`config.mk`:
```
export PLATFORM = asap7
export DESIGN_NAME = bus_transfer_sequencer
export DESIGN_NICKNAME = d
export VERILOG_FILES = /design/src/rtl/bus_pkg.sv /design/src/rtl/onehot_decoder.sv /design/src/rtl/bus_transfer_sequencer.sv
export SDC_FILE = /design/constraint.sdc
export NUM_CORES = 1
export LEC_CHECK = 0
export BUFFER_PORTS_ARGS = -buffer_cell BUFx3_ASAP7_75t_R
export CAP_MARGIN = 5
export CORE_UTILIZATION = 54
export CORNER = TC
export CTS_BUF_LIST = BUFx4_ASAP7_75t_R BUFx8_ASAP7_75t_R
export CTS_CLUSTER_SIZE = 24
export DETAILED_ROUTE_END_ITERATION = 10
export PLACE_DENSITY = 0.93
export SYNTH_ARGS = -nofsm -noshare
export SYNTH_HDL_FRONTEND = slang
export SYNTH_SLANG_ARGS = --single-unit
```
`constraint.sdc`:
```
# times in ps, capacitances in fF
create_clock -name clock -period 268 [get_ports clock]
set_input_delay 53.6 -clock clock [delete_from_list [all_inputs] [get_ports clock]]
set_output_delay 53.6 -clock clock [all_outputs]
set_load 2 [all_outputs]
```
`src/rtl/bus_pkg.sv`:
```
`default_nettype none
// +--------------------------------------------------------------------+
// | bus_pkg                                                            |
// | Shared state encoding and helpers for the bus transfer sequencer.  |
// | Rev 1.0                                                            |
// +--------------------------------------------------------------------+
package bus_pkg;

    typedef enum logic [1:0] {
        IDLE    = 2'd0,
        DRIVE   = 2'd1,
        CAPTURE = 2'd2,
        GAP     = 2'd3
    } state_t;

    function automatic int clog2(input int value);
        int result;
        result = 0;
        while ((1 << result) < value) begin
            result = result + 1;
        end
        return result;
    endfunction

endpackage
`default_nettype wire

```
`src/rtl/onehot_decoder.sv`:
```
`default_nettype none
// +--------------------------------------------------------------------+
// | onehot_decoder                                                     |
// | Binary select to one-hot vector, all-zero when en is low.          |
// | Rev 1.0                                                            |
// +--------------------------------------------------------------------+
module onehot_decoder
    import bus_pkg::*;
#(
    parameter int SELW  = 2,
    parameter int NREGS = 4
) (
    input  logic [SELW-1:0]  sel,
    input  logic             en,
    output logic [NREGS-1:0] onehot
);

    for (genvar i = 0; i < NREGS; i++) begin : g_bit
        assign onehot[i] = en && (sel == SELW'(i));
    end

endmodule
`default_nettype wire

```
`src/rtl/bus_transfer_sequencer.sv`:
```
`default_nettype none
// +--------------------------------------------------------------------+
// | bus_transfer_sequencer                                             |
// | Drives one-hot enables/loads for register transfers over two       |
// | tri-state buses and captures the bus values. BUS_TURNAROUND_EN     |
// | inserts a dead GAP cycle after every transfer.                     |
// | Rev 1.0                                                            |
// +--------------------------------------------------------------------+
module bus_transfer_sequencer
    import bus_pkg::*;
#(
    parameter int WIDTH = 8,
    parameter int NREGS = 4,
    parameter int SELW  = 2
) (
    input  logic             clock,
    input  logic             reset,
    input  logic             req,
    output logic             ready,
    input  logic [SELW-1:0]  src1,
    input  logic [SELW-1:0]  src2,
    input  logic             use2,
    input  logic [SELW-1:0]  dst,
    input  logic             dst_en,
    input  logic [WIDTH-1:0] bus1,
    input  logic [WIDTH-1:0] bus2,
    output logic [NREGS-1:0] enable1,
    output logic [NREGS-1:0] enable2,
    output logic [NREGS-1:0] load,
    output logic [WIDTH-1:0] rdata1,
    output logic [WIDTH-1:0] rdata2,
    output logic             done,
    output logic             err
);

    if ((SELW != clog2(NREGS)) || (NREGS < 2) || (NREGS > 16)) begin : g_param_check
        $error("bus_transfer_sequencer: SELW must equal clog2(NREGS), NREGS in 2..16");
    end

    localparam logic [SELW:0] c_nregs = (SELW + 1)'(NREGS);

    state_t             r_state;
    state_t             w_state_next;
    logic [SELW-1:0]    r_src1, r_src2, r_dst;
    logic               r_use2, r_dst_en;
    logic [SELW-1:0]    w_src1_next, w_src2_next, w_dst_next;
    logic               w_use2_next, w_dst_en_next;
    logic               w_valid, w_accept, w_reject;
    logic               w_drive_next, w_load_next;
    logic [NREGS-1:0]   w_enable1_next, w_enable2_next, w_load_vec_next;
    logic [NREGS-1:0]   r_enable1, r_enable2, r_load;
    logic [WIDTH-1:0]   r_rdata1, r_rdata2;
    logic               r_done, r_err;

    // Only selects that the transfer actually uses are range-checked.
    assign w_valid  = ({1'b0, src1} < c_nregs)
                   && (!use2   || ({1'b0, src2} < c_nregs))
                   && (!dst_en || ({1'b0, dst}  < c_nregs));
    assign w_accept = (r_state == IDLE) && req && w_valid;
    assign w_reject = (r_state == IDLE) && req && !w_valid;

    always_comb begin
        w_state_next  = r_state;
        w_src1_next   = r_src1;
        w_src2_next   = r_src2;
        w_dst_next    = r_dst;
        w_use2_next   = r_use2;
        w_dst_en_next = r_dst_en;
        case (r_state)
            IDLE: begin
                if (w_accept) begin
                    w_state_next  = DRIVE;
                    w_src1_next   = src1;
                    w_src2_next   = src2;
                    w_dst_next    = dst;
                    w_use2_next   = use2;
                    w_dst_en_next = dst_en;
                end
            end
            DRIVE:   w_state_next = CAPTURE;
`ifdef BUS_TURNAROUND_EN
            CAPTURE: w_state_next = GAP;
`else
            CAPTURE: w_state_next = IDLE;
`endif
            GAP:     w_state_next = IDLE;
            default: w_state_next = IDLE;
        endcase
    end

    // Enables are decoded from the next state so they register glitch-free.
    assign w_drive_next = (w_state_next == DRIVE) || (w_state_next == CAPTURE);
    assign w_load_next  = (w_state_next == CAPTURE) && w_dst_en_next;

    onehot_decoder #(.SELW(SELW), .NREGS(NREGS)) u_dec_enable1 (
        .sel    (w_src1_next),
        .en     (w_drive_next),
        .onehot (w_enable1_next)
    );

    onehot_decoder #(.SELW(SELW), .NREGS(NREGS)) u_dec_enable2 (
        .sel    (w_src2_next),
        .en     (w_drive_next && w_use2_next),
        .onehot (w_enable2_next)
    );

    onehot_decoder #(.SELW(SELW), .NREGS(NREGS)) u_dec_load (
        .sel    (w_dst_next),
        .en     (w_load_next),
        .onehot (w_load_vec_next)
    );

    always_ff @(posedge clock or posedge reset) begin
        if (reset) begin
            r_state <= IDLE;
        end else begin
            r_state <= w_state_next;
        end
    end

    always_ff @(posedge clock or posedge reset) begin
        if (reset) begin
            r_src1    <= '0;
            r_src2    <= '0;
            r_dst     <= '0;
            r_use2    <= 1'b0;
            r_dst_en  <= 1'b0;
            r_enable1 <= '0;
            r_enable2 <= '0;
            r_load    <= '0;
            r_rdata1  <= '0;
            r_rdata2  <= '0;
            r_done    <= 1'b0;
            r_err     <= 1'b0;
        end else begin
            r_src1    <= w_src1_next;
            r_src2    <= w_src2_next;
            r_dst     <= w_dst_next;
            r_use2    <= w_use2_next;
            r_dst_en  <= w_dst_en_next;
            r_enable1 <= w_enable1_next;
            r_enable2 <= w_enable2_next;
            r_load    <= w_load_vec_next;
            r_done    <= (r_state == CAPTURE);
            r_err     <= w_reject;
            if (r_state == CAPTURE) begin
                r_rdata1 <= bus1;
                if (r_use2) begin
                    r_rdata2 <= bus2;
                end
            end
        end
    end

    assign ready   = (r_state == IDLE);
    assign enable1 = r_enable1;
    assign enable2 = r_enable2;
    assign load    = r_load;
    assign rdata1  = r_rdata1;
    assign rdata2  = r_rdata2;
    assign done    = r_done;
    assign err     = r_err;

endmodule
`default_nettype wire
```
==> flow_summary_export.csv, run 1 <==
group,metric,value,unit
outcome,outcome,"finished, final reports clean",
timing,hold_viol_final,0,
layout,syn_to_final_growth,33.2,%
layout,drive_above_1_share,38.9,%
worst_setup_path,critPathCaptureType,"primary output",
timing,rsz0062_at_grt,"false",
worst_setup_path,regToRegStartpoint,"r_state[1]$_DFF_PP0_",
timing,finClkSkew,2.54,ps
hold_path,holdPathStages,2,
detailed_routing,wl_m3,208,um
floorplanning,core,45.9,um^2
cts,post_cts_resized,0,
timing,setup_viol,0,
layout,fin_util,73.1,%
detailed_routing,routedWlPerCell,1.44,um
floorplanning,die_h,8.83,um
hold_path,worstHoldStart,"dst[0]",
detailed_routing,routed-wl-m4,55,um
detailed_routing,viasPerCell,5.59,
timing,drv_slew,0,
worst_setup_path,crit_type,"flip-flop to primary output",
detailed_routing,via_count,1762,
floorplanning,start_util,54.9,%
grt,grt_max_degree,40,
detailed_routing,first_pass_iters,3,
worst_setup_path,cp_cell_sequence,"AND2x2 -> BUFx3",
detailed_routing,routed_wl,455,um
synthesis,yosysUniqueCellTypes,23,
synthesis,syn_area,25.2,um^2
timing,tns,0,ps
pwr,clock_power_share,16.7,%
worst_setup_path,cp_top_family,"flip-flops",
layout,nets,293,
pwr,power.switching,0.000173,W
worst_setup_path,slowest_delay,89,ps
pwr,sequentialPowerShare,42.5,%
flow_run,cap_violations,0,
worst_setup_path,crit_required,214,ps
pwr,leakage,23.0,nW
pwr,power_density,15900,mW/mm^2
hold_path,hold_class,"primary input to flip-flop",
cts,clock-sinks,39,
placement,hpwl,348,um
cts,tritoncts,"built",
timing,clock.fmax,3.96,GHz
layout,antennaDiodeCount,0,
grt,grt_pass1_wl,746,um
timing,min_period,253,ps
grt,grt_pass1_vias,1673,
floorplanning,rows,25,
timing,max-slew-margin-rel,63.8,%
cts,clockBufferDepth,2,
worst_setup_path,crit_path_start_kind,"flip-flop",
pwr,p_comb_share,40.8,%
worst_setup_path,crit_fanout,7,
placement,io_buffers,56,
worst_setup_path,reg2reg_slack,38,ps
worst_setup_path,arrival,199,ps
detailed_routing,drc,0,
worst_setup_path,rr_endpoint,"load[2]$_DFF_PP0_",
timing,finalCritPeriodShare,94.2,%
hold_path,worstHoldEndpoint,"r_dst[0]$_DFF_PP0_",
cts,root_buffer,"BUFx4",
pwr,sw_frac_of_total,32.3,%
pwr,peakVddDrop,3750,uV
detailed_routing,drt_iter0_markers,42,
synthesis,yosys_register_bits,39,
cts,cts-buffers-inserted,5,
worst_setup_path,crit_buf_inv,1,
pwr,intPower,0.000361,W
worst_setup_path,cp.depth,2,
floorplanning,io_pins,58,
cts,cts-hold-fix-buffers,0,
grt,grt-ovfl-total,0,
synthesis,seq_area_frac_synth,58.6,%
placement,routabilityCongestion,0.506,
cts,ctsHtreeMaxLevel,2,
detailed_routing,wl_m2,160,um
worst_setup_path,cp_slowest_cell,"DFFASRHQNx1",
synthesis,synth_area_per_cell,0.151,um^2
worst_setup_path,rr_worst_depth,3,
floorplanning,die_w,8.83,um
detailed_routing,postRouteAntennaNets,0,
timing,tightestPinTransition,116,ps
floorplanning,die_area,78.0,um^2
worst_setup_path,critPathLaunch,"r_state[1]$_DFF_PP0_",
synthesis,synth_cells,167,
cts,path_clk_slew,20,ps
cts,insertion_delay,54,ps
layout,stdcell_count,315,
grt,gr-usage-all-layers,7.55,%
pwr,power,0.000534,W
placement,dp.cells,308,
synthesis,yosys_warnings,1,
-- worst max-delay path by stage --
stage	slack, ps	end
floorplan	46	load[2]$_DFF_PP0_
global placement	37	load[2]$_DFF_PP0_
detailed placement	34	load[2]$_DFF_PP0_
CTS	14	ready
global route	7	ready
finish	15	ready
-- cell usage after synthesis, drive strengths merged --
cell type,count,share of area (%)
OR3,8,2.8
NAND3,1,1.2
TIEHI,1,0.17
OR4,9,3.6
AND5,2,1.6
BUF,9,3.5
AOI21,1,0.46
AO22,1,0.52
AO21,7,2.5
NOR2,3,1.0
DFFASRHQN,39,59
AND3,4,1.4
OA21,17,6.9
AND4,5,2.0
AND2,11,3.8
AO32,4,1.8
TIELO,1,0.17
INV,44,7.9
-- sequential cells by signal, indices dropped and copies added, names as in the netlist --
signal	cells
rdata1	8
rdata2	8
enable1	4
enable2	4
load	4
r_dst	2
r_src1	2
r_src2	2
r_state	2
done	1
r_dst_en	1
r_use2	1
-- cells in the final DEF, fill, tap and decap left out --
| cell type | count |
|---|---|
| AND4x1 | 5 |
| AND3x1 | 4 |
| NOR2x1 | 3 |
| INVx4 | 1 |
| OA21x2 | 17 |
| INVx2 | 2 |
| OR4x1 | 9 |
| AND5x1 | 1 |
| BUFx4 | 6 |
| BUFx3 | 63 |
| AND2x2 | 11 |
| AO21x1 | 6 |
| TIEHIx1 | 39 |
| INVx1 | 41 |
| AOI21x1 | 1 |
| DFFASRHQNx1 | 39 |
| AO32x1 | 4 |
| NAND3x2 | 1 |
| AND5x2 | 1 |
| AO21x2 | 1 |
| OR3x1 | 8 |
| TIELOx1 | 1 |
| AO22x1 | 1 |
-- metal layers --
layer	GRT usage [%]	share of wire [%]	vias up
M1	-	-	686
M2	15.9	35	921
M3	14.0	46	115
M4	3.89	12	40
M5	3.63	6.6	0
M6	0	0	0
M7	0	0	-
-- per-stage QoR --
stage | setup slack [ps] | hold slack (ps) | cell area [um^2]
2_1_floorplan | 46.1 | 61.5 | 26.9
3_3_place_gp | 37.3 | 69.7 | 32.9
3_5_place_dp | 34.1 | 69.7 | 32.9
4_1_cts | 13.8 | 17.5 | 33.6
5_1_grt | 7.48 | 15.7 | 33.6
6_report | 15.4 | 17.7 | 33.6
-- power by group through the flow --
stage | sequential (W) | combinational (W) | clock [W]
after floorplan | 0.000229 | 0.000144 | 0
after global placement | 0.000232 | 0.000214 | 0
after detailed placement | 0.000233 | 0.000216 | 0
after CTS | 0.000227 | 0.000219 | 0.0000902
after global routing | 0.000229 | 0.000228 | 0.0000957
final | 0.000227 | 0.000218 | 0.0000891
-- layout make-up --
cell class | count | area, um^2
Clock buffer | 6 | 0.612
Fill cell | 247 | 12.3
Inverter | 44 | 2.00
Multi-Input combinational cell | 73 | 7.48
Sequential cell | 39 | 14.8
Tap cell | 50 | 1.46
Tie cell | 40 | 1.75
Timing Repair Buffer | 63 | 5.51
-- logic make-up after synthesis --
family	Yosys count	share of synthesized area [%]
compound gates	30	12.2
buf+inv	53	11.4
flops	39	58.6
other cells	2	0.347
simple gates	43	17.5
-- what timing repair did --
action,in CTS,in global routing
setup buffers,1,0
endpoints found under the hold margin,0,0
setup endpoints to repair,1,0
(Power assumes the default switching activity.)
==> inputs of run 2 (changes only) <==
- ABC_AREA: unset -> 1
==> run 2 against run 1 <==
Compared with the run above:
- global-route usage is 0.29 points higher
- worst setup slack worse by 2.6 ps
- non-clock buffer count is 4 lower
- first-iteration DRC count is 40% lower
==> flow_summary_export.csv, run 2 <==
group,metric,value,unit
worst_setup_path,cp_cell_sequence,"AND2x4 -> BUFx3",
synthesis,yosysUniqueCellTypes,21,
cts,insertion_delay,55,ps
detailed_routing,postRouteAntennaNets,0,
floorplanning,io_pins,58,
cts,cts-buffers-inserted,5,
synthesis,synth_flop_cell,"DFFASRHQNx1",
timing,min_period,255,ps
timing,finClkSkew,2.86,ps
layout,nets,303,
grt,gr-usage-all-layers,7.84,%
placement,routabilityCongestion,0.542,
layout,final_cell_mix,"59 x BUFx3, 40 x INVx1, 39 x DFFASRHQNx1, 39 x TIEHIx1, 22 x NOR2x1",
floorplanning,die_h,8.96,um
pwr,leakage,22.5,nW
synthesis,synth_area_leaders,"DFFASRHQNx1 57%, OAI21x1 8.5%, NOR2x1 7.4%, AO21x1 6.7%, INVx1 6.7%",
grt,grt_pass1_wl,776,um
timing,rsz0062_at_grt,"false",
cts,ctsHtreeMaxLevel,2,
cts,root_buffer,"BUFx4",
outcome,outcome,"finished, final reports clean",
worst_setup_path,slowest_delay,88,ps
layout,drive_above_1_share,28.2,%
pwr,power_density,16400,mW/mm^2
synthesis,syn_area,26.2,um^2
floorplanning,die_area,80.3,um^2
grt,grt-ovfl-total,0,
worst_setup_path,crit_type,"flip-flop to primary output",
detailed_routing,via_count,1808,
synthesis,synthSimpleGateAreaFrac,18.9,%
timing,clock.fmax,3.92,GHz
layout,final_common_cell,"BUFx3",
synthesis,synth_area_per_cell,0.149,um^2
cts,post_cts_resized,0,
timing,tns,0,ps
cts,cts_setup_buffers,0,
cts,tritoncts,"built",
timing,final.setup.worst_slack,12.8,ps
layout,antennaDiodeCount,0,
synthesis,seq_area_frac_synth,56.5,%
cts,clockBufferDepth,2,
synthesis,synth_cells,176,
worst_setup_path,critPathCaptureType,"primary output",
synthesis,yosys_warnings,1,
grt,grt_max_degree,40,
placement,hpwl,382,um
detailed_routing,routedWlPerCell,1.41,um
floorplanning,start_util,56.1,%
worst_setup_path,cp_slowest_cell,"DFFASRHQNx1",
synthesis,synth_top_cell_area_share,56.5,%
cts,path_clk_slew,24,ps
timing,hold_viol_final,0,
timing,drv_slew,0,
placement,dp_slack,32.6,ps
synthesis,synth_top_area_cell,"DFFASRHQNx1",
floorplanning,core,46.7,um^2
flow_run,cap_violations,0,
worst_setup_path,crit_path_start_kind,"flip-flop",
synthesis,synthXorXnorAreaFrac,0,%
synthesis,synthArstFlopShare,100,%
placement,dp.cells,319,
floorplanning,rows,25,
floorplanning,die_w,8.96,um
hold_path,hold_class,"primary input to flip-flop",
synthesis,synth_commonest_cells,"40 x INVx1, 39 x DFFASRHQNx1, 22 x NOR2x1",
synthesis,synth_compound_area_share,15.6,%
synthesis,post-synth-top-count-cell,"INVx1",
detailed_routing,viasPerCell,5.53,
detailed_routing,drt_iter0_markers,25,
grt,grt_pass1_vias,1812,
pwr,peakVddDrop,3340,uV
detailed_routing,routed_wl,460,um
layout,final_area,34.9,um^2
synthesis,synthAdderAreaFrac,0,%
worst_setup_path,crit_fanout,6,
synthesis,yosys_register_bits,39,
layout,stdcell_count,327,
cts,clock-sinks,39,
placement,io_buffers,56,
timing,finalCritPeriodShare,95.2,%
placement,place_area,34.1,um^2
timing,tightestPinTransition,120,ps
synthesis,synth_comb_area_leader,"simple AND/OR/NAND/NOR gates",
timing,setup_viol,0,
layout,syn_to_final_growth,33.3,%
cts,cts-hold-fix-buffers,0,
timing,max-slew-margin-rel,62.5,%
worst_setup_path,crit_required,214,ps
detailed_routing,first_pass_iters,3,
detailed_routing,drc,0,
worst_setup_path,arrival,202,ps
==> run 2: cell types whose count changed after synthesis, moves of 4 or more <==
cell / delta
BUFx2: -4
NAND2x2: +4
OA21x2: -16
OR4x1: -9
OR3x1: -7
AND4x1: -4
AO32x1: -4
OAI21x1: +19
NOR3x1: +4
AND2x2: -9
NOR2x1: +19
NAND2x1: +5
AND3x1: +4
AO21x1: +14
==> run 2: worst paths after layout <==
| kind | from | endpoint | slack [ps] | cells past startpoint |
|---|---|---|---|---|
| setup / recovery | r_state[0]$_DFF_PP0_ | ready | 13 | 2 |
| hold / removal | bus1[0] | rdata1[0]$_DFFE_PP0P_ | 13 | 2 |
| setup reg to reg | r_state[1]$_DFF_PP0_ | rdata1[2]$_DFFE_PP0P_ | 29 | 5 |
| hold reg to reg | rdata2[3]$_DFFE_PP0P_ | rdata2[3]$_DFFE_PP0P_ | 70 | 2 |
| max in group asynchronous | reset | load[3]$_DFF_PP0_ | 202 | 3 |
| min in group asynchronous | reset | enable1[3]$_DFF_PP0_ | 29 | 3 |
==> run 2: routing by layer <==
metal	GRT usage (%)	up-vias	wire length (um)
M1	-	694	-
M2	15.0	952	137
M3	16.4	124	234
M4	2.47	38	52
M5	4.62	0	35
M6	0	0	0
M7	0	-	0
==> run 2: worst max-delay path, delay by kind of cell (launching register included) <==
family / cells / cell delay (ps)
buffers and inverters: 1 / 21
flip-flops: 1 / 88
AND/OR/NAND/NOR: 1 / 36
==> run 2: area by class of cell <==
| type | count | area [um^2] |
|---|---|---|
| clock buffers | 6 | 0.685 |
| clock inverters | 2 | 0.131 |
| fillers | 221 | 11.8 |
| inverters | 42 | 1.90 |
| multi-input cells | 89 | 9.01 |
| flip-flops and latches | 39 | 14.8 |
| well taps | 50 | 1.46 |
| tie cells | 40 | 1.75 |
| repair buffers | 59 | 5.16 |
==> run 2: logic make-up (layout without fill, tap and decap cells) <==
family                 count (synthesis)  count (layout)
AO/OA/AOI/OAI                         40              40
buffers and inverters                 46             109
flip-flops                            39              39
other                                  2              40
AND/OR/NAND/NOR                       49              49
==> run 2: power by group <==
group / internal [W] / switching (W) / leakage (nW)
clock network: 0.0000486 / 0.0000555 / 0.964
registers: 0.000205 / 0.0000265 / 6.30
logic: 0.000109 / 0.000128 / 15.2
==> run 2: per-stage QoR <==
| stage | hold slack, ps | total power (W) | utilization [%] |
|---|---|---|---|
| 2_1_floorplan | 61.5 | 0.000389 | - |
| 3_3_place_gp | 70.1 | 0.000467 | 73.0 |
| 3_5_place_dp | 70.3 | 0.000473 | 73.0 |
| 4_1_cts | 13.9 | 0.000575 | 74.8 |
| 5_1_grt | 11.9 | 0.000593 | 74.8 |
| 6_report | 13.5 | 0.000572 | 74.8 |
==> inputs of run 3 (changes only) <==
==> constraint.sdc (replaced) <==
# times in ps, capacitances in fF
create_clock -name clock -period 268 [get_ports clock]
set_input_delay 67 -clock clock [delete_from_list [all_inputs] [get_ports clock]]
set_output_delay 67 -clock clock [all_outputs]
set_load 2 [all_outputs]
==> run 3 against run 2 <==
Compared with the run above:
- sequential cell count did not move
- critical endpoint unchanged
- die area stayed put
- combinational power barely moved
- worst setup slack worse by 2.8 ps
- non-clock buffer count rose by 1
==> flow_summary_export.csv, run 3 (same netlist as run 2, synthesis figures left out) <==
group,metric,value,unit
grt,grt_max_degree,28,
cts,insertion_delay,55,ps
layout,multi_input_area,9.01,um^2
pwr,power_density,16300,mW/mm^2
floorplanning,start_util,56.1,%
cts,ctsHtreeMaxLevel,2,
cts,root_buffer,"BUFx4",
timing,drv_slew,0,
layout,drive_above_1_share,28.4,%
pwr,leakage,22.7,nW
floorplanning,rows,25,
detailed_routing,via_count,1741,
worst_setup_path,arrival,191,ps
cts,post_cts_resized,0,
layout,final_area,35.0,um^2
timing,max-slew-margin-rel,66.6,%
outcome,outcome,"finished, final reports clean",
worst_setup_path,cp_cell_sequence,"AND2x4 -> BUFx3",
grt,grt_pass1_vias,1682,
layout,nets,304,
timing,tns,0,ps
grt,gr-usage-all-layers,7.24,%
floorplanning,die_w,8.96,um
pwr,sw_frac_of_total,36.3,%
timing,finalCritPeriodShare,96.2,%
pwr,intPower,0.000363,W
worst_setup_path,crit_buf_inv,1,
grt,grt_pass1_wl,715,um
timing,rsz0062_at_grt,"false",
timing,setup_viol,0,
placement,dp_slack,29.6,ps
detailed_routing,routed_wl,439,um
detailed_routing,postRouteAntennaNets,0,
floorplanning,core,46.7,um^2
detailed_routing,first_pass_iters,3,
layout,fillCellCount,230,
hold_path,hold_class,"primary input to flip-flop",
layout,ff_latch_area,14.8,um^2
worst_setup_path,cp_slowest_cell,"DFFASRHQNx1",
placement,hpwl,375,um
layout,syn_to_final_growth,33.9,%
worst_setup_path,cp.depth,2,
worst_setup_path,rr_worst_depth,5,
flow_run,cap_violations,0,
timing,tightestPinTransition,107,ps
detailed_routing,drt_iter0_markers,23,
hold_path,holdPathStages,2,
floorplanning,io_pins,58,
layout,antennaDiodeCount,0,
pwr,sequentialPowerShare,40.4,%
timing,hold_viol_final,0,
detailed_routing,drc,0,
cts,path_clk_slew,23,ps
placement,place_area,34.1,um^2
worst_setup_path,crit_required,201,ps
cts,tritoncts,"built",
detailed_routing,routedWlPerCell,1.34,um
pwr,clock_power_share,18.0,%
layout,final_cell_mix,"59 x BUFx3, 40 x INVx1, 39 x DFFASRHQNx1, 39 x TIEHIx1, 22 x NOR2x1",
pwr,p_comb_share,41.6,%
cts,cts-buffers-inserted,5,
placement,io_buffers,56,
detailed_routing,viasPerCell,5.31,
worst_setup_path,crit_type,"flip-flop to primary output",
worst_setup_path,crit_fanout,4,
cts,clock-sinks,39,
worst_setup_path,crit_path_start_kind,"flip-flop",
worst_setup_path,cp_top_family,"flip-flops",
pwr,peakVddDrop,3210,uV
timing,final.setup.worst_slack,10.1,ps
floorplanning,die_area,80.3,um^2
cts,clockBufferDepth,2,
timing,clock.fmax,3.88,GHz
grt,grt-ovfl-total,0,
worst_setup_path,slowest_delay,79,ps
timing,min_period,258,ps
worst_setup_path,critPathCaptureType,"primary output",
floorplanning,die_h,8.96,um
layout,final_common_cell,"BUFx3",
pwr,power.switching,0.000207,W
timing,finClkSkew,2.77,ps
placement,routabilityCongestion,0.527,
-- run 3: cell count changes in the layout (fill, tap and decap cells not counted) --
cell    change
BUFx6f      +1
-- run 3: worst reg2reg max path, delay by kind of cell (launching register included) --
kind            cells  stage delay [ps]
flops               1               79
buf+inv             2               73
simple gates        2               62
compound gates      1               24
-- run 3: metal layers --
layer  up-vias  GRT usage, %  wire length (um)
M1         696             -                 -
M2         899          14.3               130
M3         110          14.7               224
M4          36          2.62                52
M5           0          3.96                32
M6           0             0                 0
M7           -             0                 0
-- run 3: power groups by stage --
stage	clock [W]	sequential (W)	combinational [W]
after floorplan	0	0.000231	0.000158
after global placement	0	0.000234	0.000233
after detailed placement	0	0.000235	0.000237
after CTS	0.000104	0.000231	0.000238
after global routing	0.000109	0.000233	0.000249
final	0.000103	0.000230	0.000237
-- run 3: through the flow --
step	utilization, %	hold slack, ps	instances	power (W)
after global placement	73.1	70.1	319	0.000467
after floorplan	-	69.3	214	0.000389
after global routing	75.1	26.2	328	0.000592
after CTS	74.9	27.8	327	0.000573
final	75.1	28.2	328	0.000570
after detailed placement	73.1	70.6	319	0.000473
-- run 3: final timing paths --
path / slack (ps) / endpoint / start
worst max-delay path: 10 / ready / r_state[1]$_DFF_PP0_
worst min register to register: 69 / rdata2[3]$_DFFE_PP0P_ / rdata2[3]$_DFFE_PP0P_
min in group asynchronous: 30 / enable1[3]$_DFF_PP0_ / reset
max in group asynchronous: 161 / load[2]$_DFF_PP0_ / reset
worst min-delay path: 28 / rdata1[5]$_DFFE_PP0P_ / bus1[5]
worst max register to register: 26 / rdata1[4]$_DFFE_PP0P_ / r_state[1]$_DFF_PP0_
-- run 3: area by class of cell --
class / count / area share [%]
Clock inverter: 2 / 0.375
Inverter: 42 / 5.41
Tap cell: 50 / 4.16
Sequential cell: 39 / 42.2
Multi-Input combinational cell: 89 / 25.7
Timing Repair Buffer: 60 / 15.2
Clock buffer: 6 / 1.96
Tie cell: 40 / 5.00
-- run 3: timing repair --
action                                 4_1_cts  5_1_grt
setup buffers                                0        1
setup endpoints to repair                    0        1
endpoints found under the hold margin        0        0
hold buffers                                 0        0
